## config.mk

```make
export PLATFORM = asap7
export DESIGN_NAME = mips16_single_cycle
export DESIGN_NICKNAME = d
export VERILOG_FILES = /design/src/rtl/mips16_pkg.sv /design/src/rtl/mips16_alu.sv /design/src/rtl/mips16_single_cycle.sv
export SDC_FILE = /design/constraint.sdc
export NUM_CORES = 1
export LEC_CHECK = 0
export BUFFER_PORTS_ARGS = -buffer_cell BUFx2_ASAP7_75t_R
export CAP_MARGIN = 20
export CELL_PAD_IN_SITES_DETAIL_PLACEMENT = 1
export CELL_PAD_IN_SITES_GLOBAL_PLACEMENT = 1
export CORE_MARGIN = 2
export CORE_UTILIZATION = 40
export CORNER = BC
export CTS_CLUSTER_SIZE = 40
export DETAILED_ROUTE_END_ITERATION = 7
export PLACE_DENSITY_LB_ADDON = 0.1
export SETUP_SLACK_MARGIN = 15.0
export SLEW_MARGIN = 20
export SYNTH_ARGS = -nofsm -noshare
export SYNTH_HDL_FRONTEND = slang
export SYNTH_SLANG_ARGS = --single-unit
```

## constraint.sdc

```tcl
# times in ps, capacitances in fF
create_clock -name clk -period 1370 [get_ports clk]
set_input_delay 68.5 -clock clk [delete_from_list [all_inputs] [get_ports clk]]
set_output_delay 68.5 -clock clk [all_outputs]
set_load 2 [all_outputs]
```

## src/rtl/mips16_pkg.sv

```systemverilog
// Shared constants for the 16-bit single-cycle MIPS-style core.
// Includes opcodes, ALU function codes, instruction field positions and widths.
package mips16_pkg;

  localparam int DATA_W     = 16;
  localparam int REG_AW     = 3;
  localparam int PC_W       = 4;
  localparam int NUM_REGS   = 8;
  localparam int IMEM_DEPTH = 16;
  localparam int DMEM_DEPTH = 8;

  localparam logic [3:0] OP_RTYPE = 4'd0;
  localparam logic [3:0] OP_ADDI  = 4'd1;
  localparam logic [3:0] OP_SLTI  = 4'd2;
  localparam logic [3:0] OP_LW    = 4'd3;
  localparam logic [3:0] OP_SW    = 4'd4;
  localparam logic [3:0] OP_BEQ   = 4'd5;
  localparam logic [3:0] OP_BNE   = 4'd6;
  localparam logic [3:0] OP_J     = 4'd7;
  localparam logic [3:0] OP_LLI   = 4'd8;

  localparam logic [2:0] FN_ADD = 3'd0;
  localparam logic [2:0] FN_SUB = 3'd1;
  localparam logic [2:0] FN_AND = 3'd2;
  localparam logic [2:0] FN_OR  = 3'd3;
  localparam logic [2:0] FN_XOR = 3'd4;
  localparam logic [2:0] FN_SLT = 3'd5;
  localparam logic [2:0] FN_SLL = 3'd6;
  localparam logic [2:0] FN_SRL = 3'd7;

  localparam int OP_MSB   = 15;
  localparam int OP_LSB   = 12;
  localparam int RS_MSB   = 11;
  localparam int RS_LSB   = 9;
  localparam int RT_MSB   = 8;
  localparam int RT_LSB   = 6;
  localparam int RD_MSB   = 5;
  localparam int RD_LSB   = 3;
  localparam int FN_MSB   = 2;
  localparam int FN_LSB   = 0;
  localparam int IMM6_MSB = 5;
  localparam int IMM9_MSB = 8;

  function automatic logic [DATA_W-1:0] sext6(input logic [5:0] v);
    return {{(DATA_W-6){v[5]}}, v};
  endfunction

  function automatic logic [DATA_W-1:0] zext9(input logic [8:0] v);
    return {{(DATA_W-9){1'b0}}, v};
  endfunction

endpackage

```

## src/rtl/mips16_alu.sv

```systemverilog
// Combinational 16-bit ALU shared by R-type, immediate and address arithmetic.
module mips16_alu
  import mips16_pkg::*;
(
  input  logic [DATA_W-1:0] a,
  input  logic [DATA_W-1:0] b,
  input  logic [2:0]        fn,
  output logic [DATA_W-1:0] y
);

  always_comb begin
    y = '0;
    case (fn)
      FN_ADD: y = a + b;
      FN_SUB: y = a - b;
      FN_AND: y = a & b;
      FN_OR:  y = a | b;
      FN_XOR: y = a ^ b;
      FN_SLT: y = {{(DATA_W-1){1'b0}}, ($signed(a) < $signed(b))};
      FN_SLL: y = a << b[3:0];
      FN_SRL: y = a >> b[3:0];
      default: y = '0;
    endcase
  end

endmodule

```

## src/rtl/mips16_single_cycle.sv

```systemverilog
// Tiny Tapeout wrapper: pin-loaded instruction memory, single-cycle core,
// register file, data memory and a debug byte mux on uo_out.
module mips16_single_cycle
  import mips16_pkg::*;
(
  input  logic       clk,
  input  logic       rst_n,
  input  logic       ena,
  input  logic [7:0] ui_in,
  output logic [7:0] uo_out,
  input  logic [7:0] uio_in,
  output logic [7:0] uio_out,
  output logic [7:0] uio_oe
);

  logic [DATA_W-1:0] imem_reg [IMEM_DEPTH];
  logic [DATA_W-1:0] rf_reg   [NUM_REGS];
  logic [DATA_W-1:0] dmem_reg [DMEM_DEPTH];
  logic [PC_W-1:0]   pc_reg;
  logic [PC_W-1:0]   pc_next;
  logic [PC_W-1:0]   pc_plus1;

  logic              prog_en;
  logic              prog_we;
  logic              byte_sel;
  logic [3:0]        prog_addr;
  logic              unused_ui6;

  logic [DATA_W-1:0] instr;
  logic [3:0]        op;
  logic [REG_AW-1:0] rs;
  logic [REG_AW-1:0] rt;
  logic [REG_AW-1:0] rd;
  logic [2:0]        fn;
  logic [DATA_W-1:0] imm_ext;
  logic [DATA_W-1:0] rs_val;
  logic [DATA_W-1:0] rt_val;

  logic [DATA_W-1:0] alu_b;
  logic [2:0]        alu_fn;
  logic [DATA_W-1:0] alu_y;

  logic              wr_en;
  logic [REG_AW-1:0] wr_addr;
  logic [DATA_W-1:0] wr_data;
  logic              dm_we;
  logic [2:0]        dm_addr;
  logic [DATA_W-1:0] dbg_word;

  assign prog_en    = ui_in[7];
  assign prog_we    = ui_in[5];
  assign byte_sel   = ui_in[4];
  assign prog_addr  = ui_in[3:0];
  assign unused_ui6 = ui_in[6];

  assign uio_out = 8'h00;
  assign uio_oe  = 8'h00;

  assign instr   = imem_reg[pc_reg];
  assign op      = instr[OP_MSB:OP_LSB];
  assign rs      = instr[RS_MSB:RS_LSB];
  assign rt      = instr[RT_MSB:RT_LSB];
  assign rd      = instr[RD_MSB:RD_LSB];
  assign fn      = instr[FN_MSB:FN_LSB];
  assign imm_ext = sext6(instr[IMM6_MSB:0]);
  assign rs_val  = rf_reg[rs];
  assign rt_val  = rf_reg[rt];
  assign pc_plus1 = pc_reg + 4'd1;

  mips16_alu u_alu (
    .a  (rs_val),
    .b  (alu_b),
    .fn (alu_fn),
    .y  (alu_y)
  );

  // Memory addresses reuse the ALU adder; only the low 3 bits index DMEM.
  assign dm_addr = alu_y[2:0];

  always_comb begin
    alu_b   = rt_val;
    alu_fn  = fn;
    wr_en   = 1'b0;
    wr_addr = rd;
    wr_data = alu_y;
    dm_we   = 1'b0;
    pc_next = pc_plus1;
    case (op)
      OP_RTYPE: wr_en = 1'b1;
      OP_ADDI: begin
        alu_b = imm_ext; alu_fn = FN_ADD; wr_en = 1'b1; wr_addr = rt;
      end
      OP_SLTI: begin
        alu_b = imm_ext; alu_fn = FN_SLT; wr_en = 1'b1; wr_addr = rt;
      end
      OP_LW: begin
        alu_b = imm_ext; alu_fn = FN_ADD; wr_en = 1'b1; wr_addr = rt;
        wr_data = dmem_reg[dm_addr];
      end
      OP_SW: begin
        alu_b = imm_ext; alu_fn = FN_ADD; dm_we = 1'b1;
      end
      OP_BEQ: if (rs_val == rt_val) pc_next = pc_plus1 + imm_ext[PC_W-1:0];
      OP_BNE: if (rs_val != rt_val) pc_next = pc_plus1 + imm_ext[PC_W-1:0];
      OP_J:   pc_next = instr[PC_W-1:0];
      OP_LLI: begin
        wr_en = 1'b1; wr_addr = instr[RS_MSB:RS_LSB];
        wr_data = zext9(instr[IMM9_MSB:0]);
      end
      default: ;
    endcase
  end

  always_ff @(posedge clk) begin
    if (!rst_n) begin
      pc_reg <= '0;
      for (int i = 0; i < IMEM_DEPTH; i++) imem_reg[i] <= '0;
      for (int i = 0; i < NUM_REGS; i++)   rf_reg[i]   <= '0;
      for (int i = 0; i < DMEM_DEPTH; i++) dmem_reg[i] <= '0;
    end else if (ena) begin
      if (prog_en) begin
        pc_reg <= '0;
        if (prog_we) begin
          if (byte_sel) imem_reg[prog_addr][15:8] <= uio_in;
          else          imem_reg[prog_addr][7:0]  <= uio_in;
        end
      end else begin
        pc_reg <= pc_next;
        // r0 is never written, so its reset value keeps it reading zero.
        if (wr_en && (wr_addr != '0)) rf_reg[wr_addr] <= wr_data;
        if (dm_we) dmem_reg[dm_addr] <= rt_val;
      end
    end
  end

  always_comb begin
    dbg_word = rf_reg[ui_in[2:0]];
    if (prog_en)       dbg_word = imem_reg[prog_addr];
    else if (ui_in[3]) dbg_word = {{(DATA_W-PC_W){1'b0}}, pc_reg};
    uo_out = byte_sel ? dbg_word[15:8] : dbg_word[7:0];
    if (!prog_en && ui_in[3]) uo_out = {4'b0000, pc_reg};
  end

endmodule

```

==> results of run 1 <==
==> power by group through the flow <==
stage | Combinational (mW) | Sequential (mW) | Clock, mW
after floorplan | 0.411 | 0.579 | 0
after global placement | 0.473 | 0.581 | 0
after detailed placement | 0.474 | 0.581 | 0
after CTS | 0.474 | 0.563 | 0.473
after global routing | 0.493 | 0.562 | 0.488
final | 0.480 | 0.562 | 0.470
==> through the flow <==
| stage | worst slack (ps) | hold slack, ps | std cells | utilization [%] | total power, mW |
|---|---|---|---|---|---|
| final | 211 | 31.2 | 4563 | 40.4 | 1.51 |
| after global routing | 189 | 24.7 | 4563 | 40.4 | 1.54 |
| after detailed placement | 249 | 46.8 | 4509 | 39.3 | 1.05 |
| after CTS | 254 | 21.5 | 4562 | 40.4 | 1.51 |
| after global placement | 250 | 46.8 | 4509 | 39.3 | 1.05 |
| after floorplan | 611 | 44.1 | 4523 | - | 0.990 |
==> metal layers <==
layer	GRT usage, %	share of wire [%]
M2	30.5	38
M3	28.1	50
M4	2.75	9.6
M5	1.67	1.9
M6	0	0.033
M7	0	0
==> path summary, 6_finish.rpt <==
check,end,slack [ps],cells after the start
setup / recovery,rf_reg[2][15]$_SDFFCE_PN0P_,211,32
hold / removal,register,31,3
setup reg to reg,rf_reg[2][15]$_SDFFCE_PN0P_,211,32
hold reg to reg,rf_reg[5][7]$_SDFFCE_PN0P_,48,2
==> cells in the mapped netlist, types with 72 or more instances <==
cell,count
AND2x2,108
AND3x1,589
AO21x1,609
BUFx2,342
DFFHQNx1,504
INVx1,497
NAND2x1,301
OA211x2,373
OA21x2,156
OAI21x1,92
OR2x2,72
OR3x1,314
==> final cells by class <==
class | count | area share (%)
Tap cell | 328 | 1.88
Clock buffer | 46 | 2.33
Multi-Input combinational cell | 3100 | 61.2
Tie cell | 16 | 0.137
Timing Repair Buffer | 60 | 1.10
Clock inverter | 7 | 0.220
Inverter | 502 | 4.33
Sequential cell | 504 | 28.8
==> kinds of logic after synthesis <==
kind of cell | after synthesis | synth area share, %
buffers and inverters | 903 | 10.3
and+or+nand+nor | 1537 | 26.8
AOI/OAI and AO/OA | 1499 | 32.2
DFF | 504 | 28.7
other | 1 | 0.00855
adders and majority gates | 21 | 0.638
xor gates and xnor gates | 43 | 1.35
==> critical path: cells and delay by family (launching register included) <==
family	cells	cell delay [ps]
compound gates	16	478
fa+ha+maj	2	43
buf+inv	6	208
flops	1	78
simple gates	8	221
==> impl_metrics.yaml, run 1 <==
clock_network:
  cts_tree: "done"
  cts.path.max_buffers: 3
  numClockSinks: 504
  hold_buffers: 0
  ctsResizeCount: 0
  clk_pin_slew_ps: 14
  cts_made_buffers: 30
  postCtsSetupRepairBufs: 0
  root_buffer: "BUFx8"
  htreeDepth: 1
  clock_latency_ps: 85
global_routing:
  grt_pass1_wl_um: 25100
  grt_use_total_pct: 13.1
  grt_pass1_vias: 37053
  overflow: 0
  grt_max_degree: 119
drt:
  drt-pass1-iter-count: 7
  routed-wl-m4_um: 1750
  vias_per_cell: 9.60
  ant_nets: 0
  wirelength_um: 18200
  drc: 0
  wl_per_cell_um: 3.99
  drt_iter0_drc: 1264
  m3_length_um: 9150
  dr_total_vias: 43811
  m2_length_um: 6950
yosys:
  seq_area_frac_synth_pct: 28.7
  synth_area_leaders: "DFFHQNx1 29%, AO21x1 10%, AND3x1 10%"
  synthesis.area_um2: 512
  yosysWarningCount: 1
  synth_area_per_cell_um2: 0.114
  ys_ff_latch: 504
  yosysTopAreaCellShare_pct: 28.7
  yosysTopAreaCell: "DFFHQNx1"
  synthCells: 4508
  synthFlopType: "DFFHQNx1"
  ys_types: 51
  async_flop_share_pct: 0
floorplan:
  pin_count: 43
  die_area_um2: 1580
  core_um2: 1260
  initial_utilization_pct: 40.5
  placementRows: 131
  die_w_um: 39.8
  die_y_um: 39.8
final_layout:
  seqCellArea_um2: 147
  final_cell_mix: "609 x AO21x1, 589 x AND3x1, 502 x DFFHQNx1"
  largest_reg_flops: 256
  drive_gt1_share_pct: 23.1
  final_area_um2: 510
  multi_input_area_um2: 312
  layout.nets: 4240
  n_fill_cell: 8139
  final_common_cell: "AO21x1"
  num_antenna_cells: 0
  syn2layout_area_growth_pct: -0.376
sta:
  fmax_ghz: 0.863
  grt_setup_unrepaired: "no"
  fin_crit_sh_pct: 84.6
  finClkSkew_ps: 13.4
  slew_headroom_pct: 18.1
  final_hold_viol_count: 0
  final-setup-viol-count: 0
  fin_tns_setup_ps: 0
  min_period_ps: 1159
  worst_pin_slew_ps: 262
  slew_violations: 0
setup_path:
  cp-end-kind: "register"
  crit_arrival_ps: 1237
  worstSetupPathType: "register to register"
  startpoint_type: "register"
  critPathMaxFanout: 65
  slowest_delay_ps: 78
  required_ps: 1448
  timing.critical_path.mode_cell: "OA211x2"
  cpMaxStageDelayCell: "DFFHQNx2"
power:
  peakVddDrop_uv: 1570
  combPwrFrac_pct: 31.7
  power_frac_seq_pct: 37.2
  power_frac_clock_pct: 31.1
  pwr_density_cell_nw_per_um2: 2970
  p_switching_uw: 506
  internal-power_mw: 1.01
  leakage_nw: 369
  p_sw_share_pct: 33.5
hold_path:
  min_path_type: "input pin to register"
  min_from: "ena"
placement:
  io_buffers: 25
  dpl_cell_area_um2: 497
  gp_congestion: 0.611
  hpwl_um: 11700
flow_run:
  drv_cap: 0
outcome:
  status: "completed"
(Power assumes the default switching activity.)
==> inputs of run 2 (changes only) <==
--- a/config.mk
+++ b/config.mk
@@ -5,6 +5,7 @@
 export SDC_FILE = /design/constraint.sdc
 export NUM_CORES = 1
 export LEC_CHECK = 0
+export ABC_AREA = 1
 export BUFFER_PORTS_ARGS = -buffer_cell BUFx2_ASAP7_75t_R
 export CAP_MARGIN = 20
 export CELL_PAD_IN_SITES_DETAIL_PLACEMENT = 1
==> constraint.sdc (replaced) <==
# times in ps, capacitances in fF
create_clock -name clk -period 1130 [get_ports clk]
set_input_delay 56.5 -clock clk [delete_from_list [all_inputs] [get_ports clk]]
set_output_delay 56.5 -clock clk [all_outputs]
set_load 2 [all_outputs]
==> impl_metrics.yaml, run 2 <==
outcome:
  status: "completed"
sta:
  slew_violations: 0
  fin_crit_sh_pct: 95.6
  fin_tns_setup_ps: 0
  fmax_ghz: 0.926
  grt_setup_unrepaired: "no"
  slew_headroom_pct: 18.0
  finClkSkew_ps: 14.6
  min_period_ps: 1080
  final-setup-viol-count: 0
  final_hold_viol_count: 0
  worst_pin_slew_ps: 262
clock_network:
  numClockSinks: 504
  cts_made_buffers: 30
  cts.path.max_buffers: 3
  clock_latency_ps: 86
  htreeDepth: 1
  clk_pin_slew_ps: 15
  hold_buffers: 0
  root_buffer: "BUFx8"
  cts_tree: "done"
  postCtsSetupRepairBufs: 0
  ctsResizeCount: 0
final_layout:
  n_fill_cell: 8228
  final_common_cell: "INVx1"
  final_cell_mix: "642 x INVx1, 502 x NAND2x1, 502 x DFFHQNx1"
  drive_gt1_share_pct: 10.6
  largest_reg_flops: 256
  layout.nets: 4265
  syn2layout_area_growth_pct: 0.685
  num_antenna_cells: 0
  final_area_um2: 529
drt:
  dr_total_vias: 42317
  drt-pass1-iter-count: 5
  ant_nets: 0
  wirelength_um: 17800
  drc: 0
  wl_per_cell_um: 3.87
  vias_per_cell: 9.21
  drt_iter0_drc: 796
yosys:
  yosysTopAreaCell: "DFFHQNx1"
  yosysWarningCount: 1
  synthFlopType: "DFFHQNx1"
  seq_area_frac_synth_pct: 28.0
  ys_types: 42
  synthesis.area_um2: 526
  synth_area_leaders: "DFFHQNx1 28%, OAI21x1 9.9%, AO32x1 8.9%"
  yosysMostFrequentCell: "INVx1"
  synth_commonest_cells: "644 x INVx1, 505 x NAND2x1, 504 x DFFHQNx1"
  synthCells: 4469
  yosysTopAreaCellShare_pct: 28.0
  ys_ff_latch: 504
  async_flop_share_pct: 0
  synth_area_per_cell_um2: 0.118
power:
  leakage_nw: 339
  p_total_mw: 1.60
  pwr_density_cell_nw_per_um2: 3020
  peakVddDrop_uv: 1580
setup_path:
  crit_arrival_ps: 1141
  cp-end-kind: "register"
  critPathMaxFanout: 66
  worstSetupPathType: "register to register"
  cpMaxStageDelayCell: "DFFHQNx3"
  startpoint_type: "register"
  required_ps: 1191
  slowest_delay_ps: 82
placement:
  hpwl_um: 11600
  io_buffers: 25
  gp_congestion: 0.578
  dpl_cell_area_um2: 516
floorplan:
  pin_count: 43
  placementRows: 133
  initial_utilization_pct: 40.5
  die_y_um: 40.2
  die_w_um: 40.2
  die_area_um2: 1620
  core_um2: 1300
global_routing:
  grt_pass1_wl_um: 24800
  grt_max_degree: 145
  grt_use_total_pct: 12.7
  overflow: 0
  grt_pass1_vias: 36013
hold_path:
  min_path_type: "input pin to register"
flow_run:
  drv_cap: 0
run 2: critical path, delay by kind of cell (launching register included):
family                     cells  cell delay, ps
DFF                            1              82
buffers and inverters          6             170
adders and majority gates      3              60
xor gates and xnor gates       1              38
AOI/OAI and AO/OA             14             278
and+or+nand+nor               11             287
run 2: final timing paths:
check                                    start                      endpoint  slack [ps]  depth (start not counted)
setup / recovery                      register    rf_reg[2][9]$_SDFFCE_PN0P_          50                         35
hold / removal                             ena        pc_reg[2]$_SDFFE_PN0P_          14                          4
setup reg to reg                      register    rf_reg[2][9]$_SDFFCE_PN0P_          50                         35
hold reg to reg   dmem_reg[3][9]$_SDFFCE_PN0P_  dmem_reg[3][9]$_SDFFCE_PN0P_          45                          2
run 2: cell type report:
cell class	count	area (µm²)	share of cell area, %
tap	333	9.71	1.83
multi-input combinational	2957	323	61.0
sequential	504	147	27.8
clock inverter	9	0.991	0.187
tie	16	0.700	0.132
clock buffer	45	11.8	2.22
inverter	653	28.8	5.44
timing repair buffer	77	7.42	1.40
run 2: per-stage QoR:
stage                     std cells  util (%)  setup WS (ps)  hold WS, ps
final                          4594      40.7           49.7         13.9
after global routing           4594      40.7           31.9         8.50
after CTS                      4593      40.7           98.2         3.85
after detailed placement       4539      39.7            109         44.4
after global placement         4539      39.7            123         43.8
after floorplan                4484         -            424         43.2
run 2: kinds of logic (layout without fill, tap and decap cells):
logic type,count (synthesis),count (layout),share of synthesized area (%)
other,1,16,0.00832
AOI/OAI and AO/OA,1863,1863,41.2
adders and majority gates,10,10,0.347
xor gates and xnor gates,45,45,1.37
DFF,504,504,28.0
buffers and inverters,1007,784,10.7
and+or+nand+nor,1039,1039,18.3
run 2: layer usage:
| layer | up-vias | global-route usage [%] | wire length [µm] |
|---|---|---|---|
| M1 | 15087 | - | - |
| M2 | 25066 | 30.0 | 7090 |
| M3 | 2013 | 28.0 | 9280 |
| M4 | 151 | 1.49 | 1140 |
| M5 | 0 | 1.23 | 247 |
| M6 | 0 | 0 | 0 |
| M7 | - | 0 | 0 |
run 2: power breakdown:
part           leakage, nW  internal [mW]  switching [mW]
logic                  244         0.0954           0.263
registers             83.3          0.674         0.00218
clock network         12.2          0.297           0.264
total                  339           1.07           0.529
==> inputs of run 3 (changes only) <==
--- a/config.mk
+++ b/config.mk
@@ -5,7 +5,7 @@
 export SDC_FILE = /design/constraint.sdc
 export NUM_CORES = 1
 export LEC_CHECK = 0
-export ABC_AREA = 1
+export ABC_AREA = 0
 export BUFFER_PORTS_ARGS = -buffer_cell BUFx2_ASAP7_75t_R
 export CAP_MARGIN = 20
 export CELL_PAD_IN_SITES_DETAIL_PLACEMENT = 1
==> impl_metrics.yaml, run 3 (same netlist as run 1, synthesis figures left out) <==
outcome:
  status: "completed"
drt:
  vias_per_cell: 9.60
  ant_nets: 0
  drt_iter0_drc: 1335
  drc: 0
  wirelength_um: 18300
  wl_per_cell_um: 4.00
  dr_total_vias: 43917
  drt-pass1-iter-count: 4
sta:
  final-setup-viol-count: 0
  fmax_ghz: 0.956
  worst_slack_ps: 83.7
  fin_tns_setup_ps: 0
  slew_headroom_pct: 25.0
  slew_violations: 0
  finClkSkew_ps: 14.9
  fin_crit_sh_pct: 92.6
  worst_pin_slew_ps: 240
  min_period_ps: 1046
  final_hold_viol_count: 0
  grt_setup_unrepaired: "no"
clock_network:
  htreeDepth: 1
  clock_latency_ps: 87
  numClockSinks: 504
  clk_pin_slew_ps: 17
  root_buffer: "BUFx8"
  hold_buffers: 0
  ctsResizeCount: 0
  cts.path.max_buffers: 3
  cts_made_buffers: 30
  postCtsSetupRepairBufs: 0
  cts_tree: "done"
power:
  leakage_nw: 371
  peakVddDrop_uv: 1540
  pwr_density_cell_nw_per_um2: 3590
global_routing:
  grt_pass1_wl_um: 25100
  grt_pass1_vias: 37074
  overflow: 0
  grt_use_total_pct: 13.1
  grt_max_degree: 110
setup_path:
  cpMaxStageDelayCell: "DFFHQNx3"
  critPathTopFamily: "compound AO/OA/AOI/OAI gates"
  worstSetupPathType: "register to register"
  startpoint_type: "register"
  required_ps: 1210
  cp_num_buf_inv: 3
  crit_arrival_ps: 1126
  critical_path_depth: 30
  cp-end-kind: "register"
  critPathMaxFanout: 65
  slowest_delay_ps: 85
  ff2ff_path_depth: 30
final_layout:
  syn2layout_area_growth_pct: -0.0455
  final_area_um2: 512
  layout.nets: 4252
  final_cell_mix: "609 x AO21x1, 589 x AND3x1, 502 x DFFHQNx1"
  final_common_cell: "AO21x1"
  n_fill_cell: 8171
  largest_reg_flops: 256
  drive_gt1_share_pct: 23.3
  num_antenna_cells: 0
placement:
  dpl_cell_area_um2: 498
  io_buffers: 25
  pre_cts_ws_ps: 113
  gp_congestion: 0.617
  hpwl_um: 11800
hold_path:
  whs_path_depth: 3
  min_path_type: "input pin to register"
floorplan:
  die_area_um2: 1580
  core_um2: 1260
  pin_count: 43
  initial_utilization_pct: 40.5
  placementRows: 131
  die_w_um: 39.8
  die_y_um: 39.8
flow_run:
  drv_cap: 0
==> run 3: path summary, 6_finish.rpt <==
path	slack, ps	start	endpoint
max	84	register	rf_reg[4][15]$_SDFFCE_PN0P_
min	12	ena	register
max reg2reg	84	register	rf_reg[4][15]$_SDFFCE_PN0P_
min reg2reg	47	rf_reg[5][7]$_SDFFCE_PN0P_	rf_reg[5][7]$_SDFFCE_PN0P_
==> run 3: metal layers <==
layer | global-route usage (%) | vias up | routed length, µm | share of wire (%)
M1 | - | 15388 | - | -
M2 | 31.6 | 25588 | 7290 | 40
M3 | 27.7 | 2713 | 9050 | 49
M4 | 2.11 | 224 | 1600 | 8.8
M5 | 1.71 | 4 | 346 | 1.9
M6 | 0 | 0 | 2 | 0.011
M7 | 0 | - | 0 | 0
==> run 3: layout make-up <==
cell class / instances / area (µm²) / area share (%)
Multi-Input combinational cell: 3100 / 312 / 61.0
Sequential cell: 504 / 147 / 28.7
Inverter: 502 / 22.1 / 4.32
Clock buffer: 49 / 12.2 / 2.39
Tap cell: 328 / 9.56 / 1.87
Timing Repair Buffer: 72 / 7.39 / 1.45
Clock inverter: 5 / 0.700 / 0.137
Tie cell: 16 / 0.700 / 0.137
==> run 3: worst reg2reg max path, delay by kind of cell (launching register included) <==
kind | cells | stage delay (ps)
compound gates | 13 | 416
simple gates | 11 | 381
buf+inv | 3 | 89
flops | 1 | 85
xor+xnor | 1 | 37
fa+ha+maj | 2 | 37
==> run 3: report_power, final <==
group / leakage [nW] / switching, mW / internal [mW]
clock network: 12.3 / 0.268 / 0.306
logic: 275 / 0.341 / 0.241
registers: 83.3 / 0.00414 / 0.676
total: 371 / 0.612 / 1.22
==> run 3: stage by stage <==
step | cells | hold WS [ps] | util, % | power, mW
after floorplan | 4523 | 44.1 | - | 1.20
after global placement | 4519 | 46.5 | 39.4 | 1.28
after detailed placement | 4519 | 46.1 | 39.4 | 1.28
after CTS | 4573 | 4.12 | 40.4 | 1.83
after global routing | 4576 | 6.55 | 40.5 | 1.87
final | 4576 | 12.1 | 40.5 | 1.84
